`src/rtl/cache_mem_arbiter.sv`:
```
// cache_mem_arbiter: round-robin arbiter sharing one Wishbone memory port between icache and dcache
module cache_mem_arbiter #(
    parameter int ADDR_W = 32,
    parameter int LINE_W = 256
) (
    input  logic              clk,
    input  logic              rst,
    input  logic              i_cyc,
    input  logic              i_stb,
    input  logic              i_we,
    input  logic [ADDR_W-1:0] i_addr,
    input  logic [LINE_W-1:0] i_wdata,
    output logic              i_ack,
    output logic              i_rty,
    input  logic              d_cyc,
    input  logic              d_stb,
    input  logic              d_we,
    input  logic [ADDR_W-1:0] d_addr,
    input  logic [LINE_W-1:0] d_wdata,
    output logic              d_ack,
    output logic              d_rty,
    output logic [LINE_W-1:0] rdata,
    output logic              mem_cyc,
    output logic              mem_stb,
    output logic              mem_we,
    output logic [ADDR_W-1:0] mem_addr,
    output logic [LINE_W-1:0] mem_wdata,
    input  logic [LINE_W-1:0] mem_rdata,
    input  logic              mem_ack,
    input  logic              mem_rty
);
    typedef enum logic [1:0] {IDLE, GNT_I, GNT_D} state_t;
    state_t state;
    logic last_gnt;
    logic req_i, req_d, gi, gd;
    assign req_i = i_cyc & i_stb;
    assign req_d = d_cyc & d_stb;
    assign gi = state == GNT_I;
    assign gd = state == GNT_D;
    assign rdata = mem_rdata;
    // Grant in IDLE (tie goes to the port that did not win last); release on ack, retry or abort
    always_ff @(posedge clk) begin
        if (rst) begin
            state    <= IDLE;
            last_gnt <= 1'b0;
        end else begin
            case (state)
                IDLE:    state <= (req_i & req_d) ? (last_gnt ? GNT_I : GNT_D) :
                                  req_i ? GNT_I : req_d ? GNT_D : IDLE;
                GNT_I:   if (mem_ack | mem_rty | ~req_i) begin
                             state    <= IDLE;
                             last_gnt <= 1'b0;
                         end
                GNT_D:   if (mem_ack | mem_rty | ~req_d) begin
                             state    <= IDLE;
                             last_gnt <= 1'b1;
                         end
                default: state <= IDLE;
            endcase
        end
    end
    // Route the granted port to memory and completion back to it; ack overrides retry
    always_comb begin
        mem_cyc   = (gi & i_cyc) | (gd & d_cyc);
        mem_stb   = (gi & i_stb) | (gd & d_stb);
        mem_we    = (gi & i_we)  | (gd & d_we);
        mem_addr  = gi ? i_addr  : gd ? d_addr  : '0;
        mem_wdata = gi ? i_wdata : gd ? d_wdata : '0;
        i_ack     = gi & mem_ack;
        d_ack     = gd & mem_ack;
        i_rty     = gi & mem_rty & ~mem_ack;
        d_rty     = gd & mem_rty & ~mem_ack;
    end
endmodule

```
`config.mk`:
```
export PLATFORM = ihp-sg13g2
export DESIGN_NAME = cache_mem_arbiter
export DESIGN_NICKNAME = d
export VERILOG_FILES = /design/src/rtl/cache_mem_arbiter.sv
export SDC_FILE = /design/constraint.sdc
export NUM_CORES = 1
export LEC_CHECK = 0
export BUFFER_PORTS_ARGS = -buffer_cell sg13g2_buf_4
export CAP_MARGIN = 20
export CORE_AREA = 18 18 453 456
export CTS_CLUSTER_DIAMETER = 120
export DETAILED_ROUTE_END_ITERATION = 12
export DIE_AREA = 0 0 471 474
export PLACE_DENSITY = 0.33
export SYNTH_ARGS = -nofsm -noshare
export SYNTH_HDL_FRONTEND = slang
export SYNTH_SLANG_ARGS = --single-unit
```
`constraint.sdc`:
```
create_clock -name clk -period 1.3 [get_ports clk]
set_input_delay 0.26 -clock clk [delete_from_list [all_inputs] [get_ports clk]]
set_output_delay 0.26 -clock clk [all_outputs]
set_load 0.02 [all_outputs]
```
==> results of run 1 <==
## Yosys cell counts, drive strengths merged
| library cell | number |
|---|---|
| or2 | 2 |
| and2 | 2 |
| nor2 | 1 |
| nand2 | 2 |
| nand2b | 2 |
| a22oi | 292 |
| mux2 | 1 |
| inv | 292 |
| nor2b | 3 |
| nor4 | 2 |
| tiehi | 1 |
| nor3 | 2 |
| o21ai | 4 |
| and3 | 1 |
| buf | 323 |
| dfrbpq | 3 |
## layer usage
metal / routed length, um / up-vias / global-route usage / share of wire
Metal2: 68300 / 5113 / 0.171 / 0.46
Metal5: 1140 / - / 0.00137 / 0.0076
Metal4: 6580 / 38 / 0.0125 / 0.044
Metal1: - / 4445 / - / -
Metal3: 73300 / 265 / 0.148 / 0.49
## repair_timing
item | 4_1_cts | 5_1_grt
gates resized for setup | 354 | 305
pin swaps | 149 | 178
endpoints found under the setup margin | 293 | 293
gates cloned | 0 | 0
hold endpoints to repair | 0 | 0
setup buffers | 47 | 65
## worst max-delay path by stage
stage / end / slack, ns
CTS: mem_wdata[76] / -0.43
detailed placement: mem_addr[16] / -0.47
global placement: mem_wdata[112] / -0.46
floorplan: mem_addr[16] / 0.26
global route: mem_wdata[76] / -0.45
finish: mem_wdata[158] / -0.31
## final cells by class
class / count / area (um^2) / share of cell area
clock inverter: 1 / 5.44 / 0.000203
multi-input combinational: 314 / 3400 / 0.127
sequential: 3 / 151 / 0.00563
tie: 3 / 21.8 / 0.000814
timing repair buffer: 1140 / 21200 / 0.794
inverter: 292 / 1810 / 0.0675
clock buffer: 3 / 136 / 0.00509
## stage by stage
stage | TNS, ns | worst slack, ns | util
floorplan | 0 | 0.260 | -
global placement | -20.32 | -0.455 | 0.106
detailed placement | -32.00 | -0.465 | 0.107
CTS | -69.13 | -0.428 | 0.126
global route | -85.87 | -0.454 | 0.142
finish | -54.46 | -0.314 | 0.142
## logic make-up after synthesis
group,synth area share
compound gates,0.357
buf+inv,0.605
flops,0.0164
mux,0.00202
other cells,0.000810
simple gates,0.0182
## flip-flops by register name, indices dropped and copies added (netlist names)
name	cells
last_gnt	1
state	2
## report_power, final
| part | total [mW] | internal (mW) | switching (mW) |
|---|---|---|---|
| registers | 0.134 | 0.132 | 0.00208 |
| logic | 3.55 | 2.18 | 1.37 |
| clock network | 0.415 | 0.337 | 0.0684 |
| total | 4.09 | 2.65 | 1.44 |
## worst register-to-register path: stages (launching register included)
cell and delay (ns):
dfrbpq_2 0.18, buf_8 0.07, nor2b_2 0.09, buf_8 0.10
buf_8 0.08, buf_8 0.08, buf_2 0.09, o21ai_1 0.06
o21ai_1 0.09
==> reports/summary.txt, run 1 <==
H-tree depth -> 1
register area share after synthesis -> 0.0164
fraction of layout cells with a size suffix above 1 -> 0.671
CP top delay family -> buffers and inverters
critical path class -> flop to primary output
P_leak -> 10500 nW
minimum clock period -> 1.61 ns
Worst-Margin Slew -> 0.437 ns
power density over the cells -> 153 nW/um^2
port bufs -> 880
Final Max Tran Viols -> 0
synthesis area per yosys -> 8960 um^2
WP depth -> 12
pins over their fanout limit -> 0
Critical Path RT -> 1.04 ns
FF-to-FF path depth -> 8
Placed Instances -> 1669
Post-Syn Area -> 8980 um^2
Well Taps -> 0
hold crit path type -> input pin to flop
Synthesis Warnings -> 1
synth top area cells -> a22oi_1, buf_1, inv_1
DRT Wirelength -> 149 mm
status -> complete, but fails checks
Worst-Skew Late Latency -> 0.12 ns
worst r2r src -> state[0]$_SDFFE_PP0P_
DR WL/cell -> 85.0 um
Layout Cell Area excl Fill -> 26800 um^2
CTS tree -> built
drt first pass iters -> 5
Crit path top cell by count -> buf_16
most frequent cells in the layout -> buf_4, a22oi_1, buf_8
Max VDD drop -> 1720 uV
Initial Util -> 0.0475
GRT overflow -> 0
vias -> 9861
Rows -> 115
Longest Clk Path Bufs -> 2
final instance count without filler cells -> 1756
hold_sp -> rst
vias in the first global route -> 10900
Die Y -> 474 um
most common cell after layout, fill and taps aside -> buf_4
crit start category -> flop
final worst clock skew -> 0.000664 ns
clk sinks -> 3
largest net degree at the start of global routing -> 9
total global-route track usage -> 0.0825
post-synth top area share -> 0.353
failing checks -> negative setup slack
WHS Endpoint -> state[0]$_SDFFE_PP0P_
post-route antenna net violation count -> 0
Worst setup EP type -> primary output
CP max stage cell -> dfrbpq_2
CP arrival -> 1.35 ns
cell count after synthesis -> 933
f_max -> 620 MHz
placer congestion estimate -> 0.663
max-cap violation count -> 0
CP bufs+invs -> 10
TritonCTS Buffers -> 3
Clock transition at path regs -> 0.02 ns
Fillers -> 14100
DPL Wire Length -> 141 mm
#FFs+latches synth -> 3
first-pass GRT wire length -> 176 mm
hold_buf cts -> 0
DRC violations left -> 0
FF-to-FF setup slack -> 0.32 ns
Avg Cell Area, Syn -> 9.62 um^2
initial antenna violation count -> 0
worst slew margin relative to its limit -> 0.826
Iteration-0 DRC Markers -> 505
Pwr Total -> 4.09 mW
# diodes -> 0
io pins -> 1393
WHS Path Cells -> 2
core footprint -> 189000 um^2
Via density -> 5.62
Die Span X -> 471 um
Synth area leader -> a22oi_1
Fin Hold WS -> 0.315 ns
CP max stage delay -> 0.18 ns
Hold Vio Cnt, Final -> 0
Syn-to-layout area delta -> 198%
Distinct cells, synth -> 21
clk root buf -> buf_16
Tcrit/Tclk final -> 1.24
Die ar. -> 223000 um^2
Final setup viols -> 291
CP Max Fanout -> 5
Placed Area -> 20100 um^2
worst path cell trace -> nor2b_2, buf_8, buf_16, buf_16, buf_16, buf_16, buf_16, buf_16, buf_1, a22oi_1, inv_1, buf_4
Reg-to-Reg End -> last_gnt$_SDFFE_PP0P_
Setup WS post-layout -> -0.314 ns
RSZ-0062 raised after global routing -> yes
CP startpoint -> state[0]$_SDFFE_PP0P_
fin nets -> 2599
Note: power is estimated with default switching activity, not from simulation.
==> run 2, diff against run 1 <==
- CORE_AREA: 18 18 453 456 -> 18 18 457 460
- CTS_BUF_LIST: default -> sg13g2_buf_2 sg13g2_buf_4 sg13g2_buf_8
- DIE_AREA: 0 0 471 474 -> 0 0 475 478
==> reports/summary.txt, run 2 (synthesized netlist as in run 1, its figures left out) <==
CP max stage delay -> 0.19 ns (was 0.18 ns)
f_max -> 672 MHz (was 620 MHz)
Syn-to-layout area delta -> 186% (was 198%)
Die Span X -> 475 um (was 471 um)
DPL Wire Length -> 141 mm (about the same)
P_leak -> 10800 nW (was 10500 nW)
power density over the cells -> 149 nW/um^2 (was 153 nW/um^2)
Metal4 Usage GRT -> 0.0137 (was 0.0125)
Iteration-0 DRC Markers -> 672 (was 505)
Hold Vio Cnt, Final -> 0 (unchanged)
clk root buf -> buf_8 (was buf_16)
Metal2 GRT Util -> 0.167 (was 0.171)
H-tree depth -> 1 (unchanged)
critical path class -> flop to primary output (unchanged)
final worst clock skew -> 0.000361 ns (was 0.000664 ns)
Die ar. -> 227000 um^2 (was 223000 um^2)
clk sinks -> 3 (unchanged)
Worst setup EP type -> primary output (unchanged)
DRT Wirelength -> 148 mm (was 149 mm)
WHS Path Cells -> 2 (unchanged)
CP top delay family -> buffers and inverters (unchanged)
worst slew margin relative to its limit -> 0.885 (was 0.826)
Longest Clk Path Bufs -> 2 (unchanged)
first-pass GRT wire length -> 174 mm (was 176 mm)
Setup TNS Final -> -23.28 ns (was -54.46 ns)
CP Max Fanout -> 8 (was 5)
Critical Path RT -> 1.04 ns (about the same)
CP arrival -> 1.23 ns (was 1.35 ns)
pins over their fanout limit -> 0 (unchanged)
Via density -> 5.61 (was 5.62)
largest reg by FF count -> state (unchanged)
Tcrit/Tclk final -> 1.14 (was 1.24)
drt first pass iters -> 5 (unchanged)
DRC violations left -> 0 (unchanged)
number of flip-flops in the largest register -> 2 (unchanged)
FF-to-FF setup slack -> 0.38 ns (was 0.32 ns)
largest net degree at the start of global routing -> 9 (unchanged)
core footprint -> 192000 um^2 (was 189000 um^2)
Worst-Margin Slew -> 0.288 ns (was 0.437 ns)
total global-route track usage -> 0.0803 (was 0.0825)
status -> complete, but fails checks (unchanged)
initial antenna violation count -> 0 (unchanged)
placer congestion estimate -> 0.630 (was 0.663)
Final Max Tran Viols -> 0 (unchanged)
CTS tree -> built (unchanged)
Worst-Skew Late Latency -> 0.12 ns (about the same)
max-cap violation count -> 0 (unchanged)
Well Taps -> 0 (unchanged)
fraction of layout cells with a size suffix above 1 -> 0.673 (was 0.671)
port bufs -> 880 (unchanged)
Clock transition at path regs -> 0.02 ns (about the same)
vias in the first global route -> 10700 (was 10900)
Final setup viols -> 281 (was 291)
Regs by FF count -> state (2), last_gnt (1) (unchanged)
RSZ-0062 raised after global routing -> yes (unchanged)
most common cell after layout, fill and taps aside -> buf_4 (unchanged)
minimum clock period -> 1.49 ns (was 1.61 ns)
Setup WS post-layout -> -0.188 ns (was -0.314 ns)
CP bufs+invs -> 8 (was 10)
io pins -> 1393 (unchanged)
post-route antenna net violation count -> 0 (unchanged)
Metal3 Usage GRT -> 0.141 (was 0.148)
fin nets -> 2545 (was 2599)
vias -> 9547 (was 9861)
FF-to-FF path depth -> 7 (was 8)
DR WL/cell -> 87.1 um (was 85.0 um)
worst path cell trace -> buf_8, nor2b_2, buf_4, buf_16, buf_16, buf_16, buf_8, a22oi_1, inv_1, buf_8 (was nor2b_2, buf_8, buf_16, buf_16, buf_16, buf_16, buf_16, buf_16, buf_1, a22oi_1, inv_1, buf_4)
GRT overflow -> 0 (unchanged)
WP depth -> 10 (was 12)
Max VDD drop -> 4040 uV (was 1720 uV)
Rows -> 116 (was 115)
Die Y -> 478 um (was 474 um)
most frequent cells in the layout -> buf_4, a22oi_1, buf_8 (unchanged)
# diodes -> 0 (unchanged)
TritonCTS Buffers -> 3 (unchanged)
pre-CTS setup slack -> -0.274 ns (was -0.465 ns)
hold crit path type -> input pin to flop (unchanged)
failing checks -> negative setup slack (unchanged)
CP max stage cell -> dfrbpq_2 (unchanged)
crit start category -> flop (unchanged)
Initial Util -> 0.0467 (was 0.0475)
busiest metal layer after global routing -> Metal2 (unchanged)
run 2: timing repair:
item	4_1_cts	5_1_grt
pin swaps	205	101
setup endpoints to repair	293	293
gates resized for setup	430	134
setup buffers	41	23
hold buffers	0	0
run 2: per-stage QoR:
step	cells	area [um^2]	power (mW)	hold WS [ns]	utilization
after floorplan	935	8990	1.30	0.288	-
after detailed placement	1648	20100	2.92	0.400	0.104
after global routing	1702	25700	4.04	0.331	0.133
final	1702	25700	3.82	0.310	0.133
after CTS	1687	24500	3.73	0.316	0.127
after global placement	1648	20100	2.93	0.408	0.104
run 2: where the power goes:
part / total, mW / internal [mW] / switching, mW
registers: 0.134 / 0.131 / 0.00204
logic: 3.46 / 2.11 / 1.34
clock network: 0.224 / 0.171 / 0.0427
run 2: final timing paths:
path | start | endpoint
worst min-delay path | rst | state[1]$_SDFFE_PP0P_
worst min register to register | state[1]$_SDFFE_PP0P_ | state[0]$_SDFFE_PP0P_
worst max register to register | state[0]$_SDFFE_PP0P_ | last_gnt$_SDFFE_PP0P_
worst max-delay path | state[0]$_SDFFE_PP0P_ | mem_wdata[86]
run 2: area by class of cell:
| type | count | area [um^2] |
|---|---|---|
| clock buffers | 3 | 70.8 |
| clock inverters | 1 | 5.44 |
| fillers | 14400 | 167000 |
| inverters | 292 | 1760 |
| multi-input cells | 314 | 3400 |
| flip-flops and latches | 3 | 151 |
| tie cells | 3 | 21.8 |
| repair buffers | 1086 | 20300 |
run 2: layer usage:
layer	wire length, um	vias up
Metal4	6380	18
Metal1	-	4341
Metal5	946	-
Metal2	69200	4902
Metal3	71800	286
==> run 3, diff against run 2 <==
- SKIP_CTS_REPAIR_TIMING: default -> 1
==> reports/summary.txt, run 3 (synthesized netlist as in run 1, its figures left out) <==
pre-CTS setup slack -> -0.274 ns (unchanged)
Clock transition at path regs -> 0.02 ns (about the same)
fraction of layout cells with a size suffix above 1 -> 0.662 (was 0.673)
CP Max Fanout -> 8 (unchanged)
Die ar. -> 227000 um^2 (unchanged)
Setup WS post-layout -> -0.203 ns (was -0.188 ns)
total global-route track usage -> 0.0796 (was 0.0803)
sw power -> 1.36 mW (was 1.39 mW)
clk root buf -> buf_8 (unchanged)
clk sinks -> 3 (unchanged)
DRC violations left -> 0 (unchanged)
Die Y -> 478 um (unchanged)
Metal3 wire len -> 71.6 mm (was 71.8 mm)
wl on Metal2 -> 68.8 mm (was 69.2 mm)
Via density -> 5.59 (was 5.61)
vias in the first global route -> 10500 (was 10700)
max-cap violation count -> 0 (unchanged)
failing checks -> negative setup slack (unchanged)
Max VDD drop -> 4280 uV (was 4040 uV)
Hold Vio Cnt, Final -> 0 (unchanged)
pins over their fanout limit -> 0 (unchanged)
Worst setup EP type -> primary output (unchanged)
power density over the cells -> 149 nW/um^2 (about the same)
DR WL/cell -> 87.0 um (was 87.1 um)
port bufs -> 880 (unchanged)
first-pass GRT wire length -> 173 mm (was 174 mm)
initial antenna violation count -> 0 (unchanged)
Final setup viols -> 279 (was 281)
Die Span X -> 475 um (unchanged)
Iteration-0 DRC Markers -> 545 (was 672)
Placed Area -> 20100 um^2 (unchanged)
WHS Path Cells -> 2 (unchanged)
worst slew margin relative to its limit -> 0.875 (was 0.885)
most frequent cells in the layout -> buf_4, a22oi_1, buf_8 (unchanged)
critical path class -> flop to primary output (unchanged)
FF-to-FF path depth -> 7 (unchanged)
drt first pass iters -> 5 (unchanged)
f_max -> 665 MHz (was 672 MHz)
io pins -> 1393 (unchanged)
Rows -> 116 (unchanged)
Comb pwr share -> 0.902 (was 0.906)
Critical Path RT -> 1.04 ns (about the same)
hold crit path type -> input pin to flop (unchanged)
switch share -> 0.372 (was 0.364)
Reg power frac -> 0.037 (was 0.035)
crit start category -> flop (unchanged)
Fillers -> 14400 (about the same)
DRT Wirelength -> 148 mm (about the same)
final worst clock skew -> 0.000145 ns (was 0.000361 ns)
Regs by FF count -> state (2), last_gnt (1) (unchanged)
P_leak -> 10800 nW (about the same)
GRT overflow -> 0 (unchanged)
placer congestion estimate -> 0.630 (unchanged)
status -> complete, but fails checks (unchanged)
Metal4 wire length -> 6.30 mm (was 6.38 mm)
number of flip-flops in the largest register -> 2 (unchanged)
internal cell power -> 2.28 mW (was 2.42 mW)
H-tree depth -> 1 (unchanged)
Longest Clk Path Bufs -> 2 (unchanged)
# diodes -> 0 (unchanged)
Initial Util -> 0.0467 (unchanged)
fin nets -> 2541 (was 2545)
CP arrival -> 1.24 ns (was 1.23 ns)
Layout Cell Area excl Fill -> 24500 um^2 (was 25700 um^2)
Worst-Margin Slew -> 0.314 ns (was 0.288 ns)
most common cell after layout, fill and taps aside -> buf_4 (unchanged)
RSZ-0062 raised after global routing -> yes (unchanged)
Tcrit/Tclk final -> 1.16 (was 1.14)
post-layout util -> 0.128 (was 0.133)
Final Max Tran Viols -> 0 (unchanged)
Worst-Skew Late Latency -> 0.12 ns (about the same)
post-route antenna net violation count -> 0 (unchanged)
core footprint -> 192000 um^2 (unchanged)
Well Taps -> 0 (unchanged)
TritonCTS Buffers -> 3 (unchanged)
Clk pwr share -> 0.061 (was 0.059)
Syn-to-layout area delta -> 173% (was 186%)
Setup TNS Final -> -24.61 ns (was -23.28 ns)
largest reg by FF count -> state (unchanged)
DPL Wire Length -> 141 mm (unchanged)
largest net degree at the start of global routing -> 9 (unchanged)
minimum clock period -> 1.50 ns (was 1.49 ns)
vias -> 9492 (was 9547)
CTS tree -> built (unchanged)
run 3: changes by cell type in the layout (fill, tap and decap cells not counted), sizes merged:
| cell | before | now |
|---|---|---|
| buf | 1089 | 1085 |
run 3: metrics by stage:
stage	instances	hold slack (ns)	power [mW]
after floorplan	935	0.288	1.30
after global placement	1648	0.408	2.93
after detailed placement	1648	0.400	2.92
after CTS	1652	0.316	3.15
after global routing	1698	0.331	3.87
final	1698	0.308	3.66
run 3: final timing paths:
kind                            slack, ns                  start                     to
worst max-delay path                -0.20  state[0]$_SDFFE_PP0P_          mem_wdata[59]
worst min-delay path                 0.31                    rst  state[1]$_SDFFE_PP0P_
worst max register to register       0.40  state[0]$_SDFFE_PP0P_  last_gnt$_SDFFE_PP0P_
worst min register to register       0.40  state[1]$_SDFFE_PP0P_  state[0]$_SDFFE_PP0P_
run 3: routing by layer:
layer / GRT usage / up-vias / share of wire
Metal1: - / 4329 / -
Metal2: 0.165 / 4885 / 0.47
Metal3: 0.141 / 260 / 0.48
Metal4: 0.0131 / 18 / 0.043
Metal5: 0.00190 / - / 0.0071
run 3: area by class of cell:
cell class	count	area (um^2)	area share
Timing Repair Buffer	1082	19100	0.780
Sequential cell	3	151	0.00614
Tie cell	3	21.8	0.000887
Clock inverter	1	5.44	0.000222
Clock buffer	3	70.8	0.00288
Multi-Input combinational cell	314	3400	0.138
Inverter	292	1760	0.0718
run 3: worst max-delay path, cell delays in order, from the launching register on:
cell,delay [ns]
dfrbpq_2,0.19
nor2b_2,0.15
buf_8,0.10
buf_16,0.09
buf_16,0.08
buf_1,0.08
buf_2,0.11
a22oi_1,0.15
inv_1,0.06
buf_4,0.10
run 3: power groups by stage:
stage / Sequential [mW] / Clock, mW / Combinational [mW]
6_report: 0.134 / 0.224 / 3.30
5_1_grt: 0.134 / 0.222 / 3.51
4_1_cts: 0.132 / 0.216 / 2.80
3_5_place_dp: 0.133 / 0 / 2.79
3_3_place_gp: 0.133 / 0 / 2.80
2_1_floorplan: 0.133 / 0 / 1.17
